`src/rtl/lfsr_stream_decrypt.sv`:
```
// Receive-side LFSR keystream decryptor: XORs each accepted cipher word with the
// current 6-bit LFSR key, advancing the key STEPS_PER_WORD times per word.
module lfsr_stream_decrypt #(
  parameter int unsigned           WIDTH          = 6,
  parameter logic [WIDTH-1:0]      DEFAULT_SEED   = 6'h01,
  parameter int unsigned           STEPS_PER_WORD = 1
) (
  input  logic             clk,
  input  logic             rst_n,
  input  logic             seed_load,
  input  logic [WIDTH-1:0] seed_in,
  output logic             seed_err,
  input  logic             in_valid,
  output logic             in_ready,
  input  logic [WIDTH-1:0] in_data,
  output logic             out_valid,
  input  logic             out_ready,
  output logic [WIDTH-1:0] out_data,
  output logic [WIDTH-1:0] key_state,
  output logic [15:0]      word_cnt
);

  typedef enum logic {RUN, ADVANCE} state_t;

  localparam logic [3:0] ADV_INIT = 4'(STEPS_PER_WORD - 1);

  state_t           state_q, state_d;
  logic [WIDTH-1:0] lfsr_q, lfsr_d;
  logic [WIDTH-1:0] data_q, data_d;
  logic             valid_q, valid_d;
  logic             err_q, err_d;
  logic [15:0]      cnt_q, cnt_d;
  logic [3:0]       adv_q, adv_d;
  logic             rdy;
  logic             accept;

  function automatic logic [WIDTH-1:0] lfsr_step(input logic [WIDTH-1:0] s);
    return {s[0] ^ s[1], s[WIDTH-1:1]};
  endfunction

  always_comb begin
    state_d = state_q;
    lfsr_d  = lfsr_q;
    data_d  = data_q;
    valid_d = valid_q;
    cnt_d   = cnt_q;
    adv_d   = adv_q;
    err_d   = seed_load && (seed_in == '0);
    rdy     = 1'b0;

    case (state_q)
      RUN:     rdy = !seed_load && (!valid_q || out_ready);
      ADVANCE: begin
        // A rejected (zero) seed load stalls the extra stepping for that cycle.
        if (!seed_load) begin
          lfsr_d = lfsr_step(lfsr_q);
          adv_d  = adv_q - 4'd1;
          if (adv_q == 4'd1) state_d = RUN;
        end
      end
      default: state_d = RUN;
    endcase

    accept = in_valid && rdy;
    if (accept) begin
      data_d  = in_data ^ lfsr_q;
      valid_d = 1'b1;
      cnt_d   = cnt_q + 16'd1;
      lfsr_d  = lfsr_step(lfsr_q);
      if (STEPS_PER_WORD > 1) begin
        state_d = ADVANCE;
        adv_d   = ADV_INIT;
      end
    end else if (valid_q && out_ready) begin
      valid_d = 1'b0;
    end

    // Nonzero seed wins over everything but leaves any pending output word alone.
    if (seed_load && (seed_in != '0)) begin
      lfsr_d  = seed_in;
      cnt_d   = '0;
      state_d = RUN;
      adv_d   = '0;
    end
  end

  always_ff @(posedge clk or negedge rst_n) begin
    if (!rst_n) begin
      state_q <= RUN;
      lfsr_q  <= DEFAULT_SEED;
      data_q  <= '0;
      valid_q <= 1'b0;
      err_q   <= 1'b0;
      cnt_q   <= '0;
      adv_q   <= '0;
    end else begin
      state_q <= state_d;
      lfsr_q  <= lfsr_d;
      data_q  <= data_d;
      valid_q <= valid_d;
      err_q   <= err_d;
      cnt_q   <= cnt_d;
      adv_q   <= adv_d;
    end
  end

  assign in_ready  = rdy;
  assign out_valid = valid_q;
  assign out_data  = data_q;
  assign seed_err  = err_q;
  assign key_state = lfsr_q;
  assign word_cnt  = cnt_q;

endmodule

```
`config.mk`:
```
export PLATFORM = ihp-sg13g2
export DESIGN_NAME = lfsr_stream_decrypt
export DESIGN_NICKNAME = d
export VERILOG_FILES = /design/src/rtl/lfsr_stream_decrypt.sv
export SDC_FILE = /design/constraint.sdc
export NUM_CORES = 1
export LEC_CHECK = 0
export ABC_AREA = 0
export ABC_CLOCK_PERIOD_IN_PS = 1300
export BUFFER_PORTS_ARGS = -buffer_cell sg13g2_buf_2
export CORE_ASPECT_RATIO = 1.2
export CORE_MARGIN = 20
export CORE_UTILIZATION = 36
export DETAILED_ROUTE_END_ITERATION = 16
export SYNTH_ARGS = -nofsm -noshare
export SYNTH_HDL_FRONTEND = slang
export SYNTH_SLANG_ARGS = --single-unit
export TNS_END_PERCENT = 100
```
`constraint.sdc`:
```
create_clock -name clk -period 1.3 [get_ports clk]
set_clock_uncertainty 0.1 [all_clocks]
set_input_delay 0.26 -clock clk [delete_from_list [all_inputs] [get_ports clk]]
set_output_delay 0.26 -clock clk [all_outputs]
set_load 0.05 [all_outputs]
```
---- Yosys cells after proc, flatten, opt, wreduce, memory -nomap -nowiden ----
Cells that the tools add are included.
storage, ports and cells
  register bits after elaboration ......... 35
  output and inout bits ................... 31
cells by class
  add/subtract/negate cells ............... 2
  equal/unequal tests ..................... 3
  multiplexer cells ....................... 16
  bitwise operators ....................... 2
  reduce and logical (&&, ||, !) cells .... 16
operators by type and width
  cell                                                                   count
  16-bit two-way mux                                                     2
  6-bit two-way mux                                                      4
  16-bit by 1-bit adder with 16-bit output, second input constant        1
  4-bit two-way mux                                                      3
  1-bit two-way mux                                                      7
  6-bit zero test                                                        1
  2-bit nonzero test                                                     3
  6-bit nonzero test                                                     1
  6-bit XOR                                                              1
  1-bit logical AND                                                      5
  4-bit by 1-bit equality test with 1-bit output, second input constant  1
  2-bit AND reduction                                                    2
  4-bit by 1-bit subtractor with 4-bit output, second input constant     1
  3-bit by 1-bit != test with 1-bit output, second input constant        1
  3-bit nonzero test                                                     1
  1-bit zero test                                                        2
  2-bit by 1-bit != test with 1-bit output, second input constant        1
  1-bit logical OR                                                       1
  1-bit XOR                                                              1

---- Longest topological paths before layout ----
Gate-level depths: netlist of the first run.
  depth in word-level cells ............... 7
  depth in mapped cells ................... 6
  depth with buffers taken out ............ 4

---- Least setup slack after synthesis of the first run ----
No wires, ideal clock.
  kind .................................... reg-to-reg
  from .................................... register cnt_q[1], in the netlist word_cnt[1]
  to ...................................... register cnt_q[11], in the netlist word_cnt[11]
  data arrival time ....................... 1,118 ps
  data required time ...................... 1,074 ps
  slack ................................... -44 ps
  cell stages (with the launch flop) ...... 7
  period minus slack after synthesis ...... 1,344 ps
  cell sequence ........................... dfrbpq_1 and4_1 buf_2 nand4_1 buf_4 or4_1 a21oi_1
between the ends
  word-level cells in the longest chain between the ends .. 3
ends and longest elaborated chain
  element                                   RTL line  RTL
  start, declared                           32        logic [15:0] cnt_q, cnt_d;
  start signal, assigned                    102       cnt_q <= cnt_d;
  16-bit by 1-bit adder with 16-bit output  68        cnt_d = cnt_q + 16'd1;
  16-bit two-way mux                        65        if (accept) begin
  16-bit two-way mux                        79        if (seed_load && (seed_in != '0)) begin
Every way passes these cells. The select of a mux whose other input is x is not followed.
A chain may end at the register's enable or synchronous reset.

---- Worst setup path in the final report of the first run ----
  from .................................... register state_q
  to ...................................... output in_ready
between the ends
  word-level cells in the longest chain between the ends .. 1
ends and longest elaborated chain
  element                 RTL line  RTL
  start, declared         27        state_t state_q, state_d;
  start signal, assigned  97        state_q <= state_d;
  1-bit two-way mux       51        case (state_q)
  end, declared           14        output logic in_ready,
Every way passes these cells.

==> summary.txt, run 1 <==
Setup path
  – Start of the worst register-to-register path: state_q
  – Critical path's slowest cell: dfrbpq_2
  – CP Max Fanout: 6
  – Cell Chain, Critical Path: nor2_2, buf_8, and2_1, buf_4
  – Crit path max-delay family: flip-flops
  – Worst setup SP type: flop
  – Max stage delay on crit path: 0.22 ns
  – CP Class: flop to output pin
  – Number of buffers and inverters on the critical path: 2
  – Crit. End Element: output pin
  – Worst setup path startpoint: state_q
  – Critical Path AT: 0.88 ns
  – CP Data Required Time: 0.94 ns

STA
  – Slew headroom: 91.4%
  – Final Hold Viols: 0
  – Max-fanout violation count: 0
  – Setup TNS Final: 0 ns
  – Tcrit/Tclk final: 95.1%
  – Final Max Tran Viols: 0
  – Maximum clock rate: 0.809 GHz
  – Final setup viols: 0
  – Least-Margin Pin Slew: 0.217 ns
  – Crit path time final: 1.24 ns
  – WHS: 0.140 ns

Power and ir drop
  – Total power: 0.00253 W
  – Net Sw Frac: 22.3%
  – Switch Pwr: 0.000563 W
  – Peak supply drop: 3.73 mV
  – Clock power share: 21.7%
  – P_int: 0.00196 W
  – Sequential fraction of design power: 63.5%
  – Combinational power share: 14.8%
  – Leak: 314 nW
  – Pwr per Cell Area: 605 nW/um^2

Detailed routing
  – Final WL: 7010 um
  – DRT iter0 DRCs: 95
  – Drt drc: 0
  – Via count: 1,651
  – Antenna Violating Nets Remaining: 0
  – Drt wl/cell: 24.3 um
  – Vias per cell: 5.73
  – First-pass DRT Iterations: 4

Yosys
  – Post-synth cell types: 31
  – Synth area leader: dfrbpq_1
  – Post-Syn Nets: 221
  – Seq/Total Area, Yosys: 50.8%
  – Ys Warns: 1
  – Synthesized instance count: 204
  – Synth area leaders: dfrbpq_1 51%, o21ai_1 6.5%, a21oi_1 5.4%, nand3_1 4.6%, xnor2_1 4.3%
  – Ys flop type: dfrbpq_1
  – Synth Cell Area: 3370 um^2
  – Syn_area_per_cell: 16.5 um^2
  – Flops & latches, synth: 35
  – Top-area cell type share of the netlist area: 50.8%

Floorplan
  – # rows: 27
  – Core Box Area: 8960 um^2
  – # Taps: 0
  – IO Count: 48
  – Die area: 18,800 um^2
  – Initial Utilization: 37.6%
  – Die height: 146 um
  – Horiz. Die Dim: 128 um

Finish
  – ANT cells: 0
  – Most frequent cells in the layout: 48 x buf_2, 31 x dfrbpq_1, 28 x buf_1, 24 x o21ai_1, 20 x a21oi_1
  – Area of the multi-input gates: 1530 um^2
  – FF/Latch Area: 1720 um^2
  – Nets: 300
  – Fillers: 567
  – Share of layout cells above drive strength 1: 24.3%
  – Layout area overhead: 23.9%
  – Most common cell after layout, fill and taps aside: buf_2

Clocking
  – CTS tree: built
  – CTS buffer count: 9
  – Clock transition at the registers of the reported paths: 0.05 ns
  – Clk sinks: 35
  – Post-CTS Hold Fix Bufs: 0
  – Max Root-Sink Buffers: 2
  – Root buf cell: buf_4
  – H-tree depth: 3
  – Worst-skew pair later-pin latency: 0.23 ns

Status
  – Run status: completed

GRT
  – Initial antenna violation count: 0
  – Largest net degree at the start of global routing: 9
  – Vias in the first global route: 1,743
  – Total GRT Usage: 5.20%
  – GRT overflow: 0
  – First-pass GRT wire length: 10,800 um

Placement
  – HPWL Detailed: 5480 um
  – Gp weighted congestion: 0.499
  – I/O Buffers: 47

Worst hold path
  – Hold_sp: in_data[3]
  – Hold crit path type: input pin to flop

Flow run
  – Maximum capacitance violations: 0
-- power by group through the flow --
stage | Sequential, W | Combinational, W | Clock (W)
finish | 0.00160 | 0.000374 | 0.000550
global placement | 0.00162 | 0.000367 | 0
detailed placement | 0.00162 | 0.000372 | 0
floorplan | 0.00173 | 0.000112 | 0
CTS | 0.00161 | 0.000376 | 0.000567
global route | 0.00161 | 0.000402 | 0.000618
-- metrics by stage --
step	cell area [um^2]	instances	setup slack (ns)	utilization (%)
after floorplan	3380	204	0.0134	-
after global placement	3960	268	0.0170	44.1
after detailed placement	3960	268	0.00364	44.1
after CTS	4140	285	0.00375	46.2
after global routing	4180	288	-0.00504	46.6
final	4180	288	0.0638	46.6
-- synth_stat cells, types with 2 or more instances --
library cell / number
nand4_1: 8
or4_1: 3
nand2_1: 18
or3_2: 2
nor2_1: 8
buf_1: 7
and3_1: 8
and4_1: 3
nand2b_1: 3
dfrbpq_1: 35
and2_1: 4
xnor2_1: 10
or2_1: 3
nand3_1: 17
a21oi_1: 20
or3_1: 2
inv_1: 9
xor2_1: 4
o21ai_1: 24
nor3_1: 3
buf_2: 2
a21o_1: 2
-- repair_timing --
action	4_1_cts	5_1_grt
setup buffers	1	3
endpoints found under the hold margin	0	0
resized for setup	2	2
setup endpoints to repair	1	1
pin swaps	0	1
-- routing by layer --
| layer | track usage (%) | part of all wire [%] | wire [um] |
|---|---|---|---|
| Metal2 | 12.8 | 54 | 3800 |
| Metal3 | 8.38 | 44 | 3110 |
| Metal4 | 0 | 1.4 | 99 |
| Metal5 | 0 | 0 | 0 |
-- worst reg2reg max path, stage by stage, from the launching register on --
cell	delay, ns
dfrbpq_2	0.22
nor2_2	0.11
buf_1	0.10
nand4_1	0.11
buf_1	0.16
buf_1	0.12
o21ai_1	0.10
a21oi_1	0.08
-- flip-flops by register name, indices dropped and copies added, names as in the netlist --
signal     count
word_cnt      16
seed_err       1
out_valid      1
state_q        1
adv_q          4
out_data       6
key_state      6
-- layout make-up --
| class | instances | share of cell area, % |
|---|---|---|
| Clock inverter | 5 | 0.651 |
| Clock buffer | 11 | 3.47 |
| Sequential cell | 35 | 41.2 |
| Timing Repair Buffer | 78 | 17.0 |
| Inverter | 9 | 1.17 |
| Multi-Input combinational cell | 150 | 36.5 |
-- cell families (layout without fill, tap and decap cells) --
| kind of cell | Yosys count | count (layout) | synth area share [%] |
|---|---|---|---|
| and+or+nand+nor | 87 | 87 | 25.4 |
| AOI/OAI and AO/OA | 48 | 48 | 13.3 |
| DFF | 35 | 35 | 50.8 |
| buffers and inverters | 19 | 103 | 3.92 |
| xor gates and xnor gates | 14 | 14 | 6.02 |
| muxes | 1 | 1 | 0.538 |
-- worst paths after layout --
| kind | cells after the start | slack [ns] | endpoint |
|---|---|---|---|
| max reg2reg | 7 | 0.08 | word_cnt[7] |
| max in group asynchronous | 3 | 0.57 | out_data[1] |
| min | 3 | 0.14 | out_data[3] |
| min in group asynchronous | 1 | 0.19 | seed_err |
| max | 4 | 0.06 | in_ready |
| min reg2reg | 2 | 0.19 | out_data[5] |
Note: power is estimated with default switching activity, not from simulation.
==> inputs of run 2 (changes only) <==
--- a/config.mk
+++ b/config.mk
@@ -5,7 +5,7 @@
 export SDC_FILE = /design/constraint.sdc
 export NUM_CORES = 1
 export LEC_CHECK = 0
-export ABC_AREA = 0
+export ABC_AREA = 1
 export ABC_CLOCK_PERIOD_IN_PS = 1300
 export BUFFER_PORTS_ARGS = -buffer_cell sg13g2_buf_2
 export CORE_ASPECT_RATIO = 1.2
==> run 2 against run 1 <==
The flow now finishes with violations (setup timing). Sequential power hardly changed. Non-clock buffer count is 19 higher. Worst setup slack worse by 0.14 ns. Combinational power is 2% higher. Sequential cell count stayed put. Critical path type is now flop to flop. Highest routed layer unchanged.
==> summary.txt, run 2 <==
Setup path
  – Crit path max-delay family: simple AND/OR/NAND/NOR gates
  – Crit path depth: 10
  – Number of buffers and inverters on the critical path: 2
  – Cell Chain, Critical Path: nand3_1, nor2b_1, nand3_1, nor3_2, nand3_1, buf_4, nor4_2, buf_2, nand3_1, nor2b_1
  – CP Data Required Time: 1.32 ns
  – Crit path to: word_cnt[15]
  – R2r endpoint: word_cnt[15]
  – CP Max Fanout: 3
  – CP Class: flop to flop
  – R2R depth: 10
  – Critical Path AT: 1.40 ns
  – Flop-to-flop setup slack: -0.08 ns
  – Crit. End Element: flop
  – Start of the worst register-to-register path: word_cnt[2]
  – Worst setup path startpoint: word_cnt[2]
  – Max stage delay on crit path: 0.19 ns
  – Critical path's slowest cell: dfrbpq_2
  – Worst setup SP type: flop
  – Top cell by count, worst path: nand3_1

Status
  – Failing checks: setup timing
  – Run status: complete, but fails checks

Finish
  – Most common cell after layout, fill and taps aside: buf_2
  – Area of the multi-input gates: 1100 um^2
  – Nets: 306
  – Fillers: 483
  – Non-Filler Instances: 293
  – FF/Latch Area: 1720 um^2
  – Most frequent cells in the layout: 50 x buf_2, 42 x buf_1, 31 x inv_1, 31 x nor2_1, 30 x dfrbpq_1
  – Layout area overhead: 35.0%
  – Share of layout cells above drive strength 1: 27.6%
  – ANT cells: 0
  – Max FFs per register: 16

STA
  – Minimum setup slack in the final design: -0.0802 ns
  – Unrepaired setup endpoints after global routing: true
  – Final Max Tran Viols: 0
  – Crit path time final: 1.38 ns
  – Maximum clock rate: 0.725 GHz
  – Tcrit/Tclk final: 106%
  – Final setup viols: 5
  – Least-Margin Pin Slew: 0.228 ns
  – Final Hold Viols: 0
  – Slew headroom: 90.9%
  – Max-fanout violation count: 0

Worst hold path
  – Hold crit path type: input pin to flop

Yosys
  – Most common cell in the synthesized netlist: dfrbpq_1
  – Flops & latches, synth: 35
  – Compound-Gate Fraction of Synth Area: 7.72%
  – Top-area cell type share of the netlist area: 57.9%
  – Simple-Gate Fraction of Synth Area: 25.4%
  – Top cells by count, synth: 35 x dfrbpq_1, 33 x nor2_1, 26 x inv_1
  – Ys flop type: dfrbpq_1
  – Seq/Total Area, Yosys: 57.9%
  – Synth area leader: dfrbpq_1
  – Post-synthesis mux area share: 0%
  – Syn_area_per_cell: 16.1 um^2
  – Synthesized instance count: 184
  – Synth Cell Area: 2960 um^2
  – Synth area leaders: dfrbpq_1 58%, nor2_1 8.1%, inv_1 4.8%, a21oi_1 4.6%, nor3_1 4.3%
  – Largest family of logic cells by synthesized area: simple AND/OR/NAND/NOR gates
  – Post-synth cell types: 21
  – Post-synthesis xor/xnor area fraction: 3.43%
  – Post-Syn Nets: 201
  – Ys Warns: 1

Detailed routing
  – Antenna Violating Nets Remaining: 0
  – DRT iter0 DRCs: 69
  – Final WL: 6200 um
  – Vias per cell: 5.00
  – Via count: 1,465
  – First-pass DRT Iterations: 4
  – Drt wl/cell: 21.2 um
  – Drt drc: 0

GRT
  – Initial antenna violation count: 0
  – Largest net degree at the start of global routing: 9
  – Total GRT Usage: 5.26%
  – First-pass GRT wire length: 9710 um
  – GRT overflow: 0
  – Vias in the first global route: 1,535

Floorplan
  – # rows: 25
  – # Taps: 0
  – Horiz. Die Dim: 123 um
  – Core Box Area: 7800 um^2
  – IO Count: 48
  – Die height: 139 um
  – Die area: 17,100 um^2
  – Initial Utilization: 38.0%

Clocking
  – Max Root-Sink Buffers: 2
  – Clk sinks: 35
  – CTS tree: built
  – Clock transition at the registers of the reported paths: 0.04 ns
  – CTS buffer count: 9
  – Root buf cell: buf_4
  – Post-CTS Hold Fix Bufs: 0
  – H-tree depth: 3
  – Worst-skew pair later-pin latency: 0.23 ns

Flow run
  – Maximum capacitance violations: 0

Placement
  – HPWL Detailed: 4850 um
  – Gp weighted congestion: 0.527
  – I/O Buffers: 47
  – Cells after DPL: 269

Power and ir drop
  – Peak supply drop: 5.01 mV
  – Pwr per Cell Area: 630 nW/um^2
  – Total power: 0.00252 W
  – Leak: 253 nW
==> run 2: how the worst min path moves through the flow <==
stage               slack, ns        from          end  cells past startpoint
CTS                      0.14  in_data[5]  out_data[5]                      3
global placement         0.18    adv_q[3]     adv_q[3]                      1
detailed placement       0.18    adv_q[3]     adv_q[3]                      1
finish                   0.15  in_data[4]  out_data[4]                      3
floorplan                0.16    adv_q[3]     adv_q[3]                      1
global route             0.14  in_data[4]  out_data[4]                      3
==> run 2: metrics by stage <==
| stage | setup TNS, ns | hold slack [ns] | worst slack [ns] | utilization [%] | instance area, um^2 |
|---|---|---|---|---|---|
| after CTS | -0.180 | 0.140 | -0.0703 | 50.1 | 3910 |
| final | -0.254 | 0.146 | -0.0802 | 51.3 | 4000 |
| after detailed placement | -2.61 | 0.181 | -0.246 | 47.6 | 3710 |
| after global routing | -0.996 | 0.142 | -0.201 | 51.3 | 4000 |
| after floorplan | -1.07 | 0.163 | -0.280 | - | 2970 |
| after global placement | -2.10 | 0.184 | -0.213 | 47.6 | 3710 |
==> run 2: cell type report <==
cell class              count  area share, %
multi-input cells         120           27.6
flip-flops and latches     35           43.1
inverters                  26           3.54
clock inverters             5          0.681
repair buffers             97           21.6
clock buffers              10           3.45
==> run 2: layer usage <==
layer   part of all wire [%]  wire (um)  vias to the layer above  GRT usage [%]
Metal1                     -          -                      835              -
Metal2                    56       3440                      620           13.7
Metal3                    43       2690                       10           8.08
Metal4                   1.1         66                        0              0
Metal5                     0          0                        -              0
==> run 2: report_power, final <==
part           internal, W  switching (W)
clock network     0.000273       0.000258
registers          0.00156      0.0000449
logic             0.000131       0.000250
total              0.00197       0.000553
==> run 2: worst register-to-register path: cells and delay by family (launching register included) <==
| family | cells | stage delay (ns) |
|---|---|---|
| buffers and inverters | 2 | 0.22 |
| DFF | 1 | 0.19 |
| and+or+nand+nor | 8 | 0.76 |
==> run 2: repair_timing <==
action,in CTS,in global routing
setup endpoints to repair,8,16
pin swaps,4,5
setup buffers,4,5
gates resized for setup,1,8
==> run 2: cell families after synthesis <==
| logic type | count (synthesis) |
|---|---|
| simple gates | 88 |
| flops | 35 |
| buf+inv | 29 |
| compound gates | 25 |
| xor+xnor | 7 |
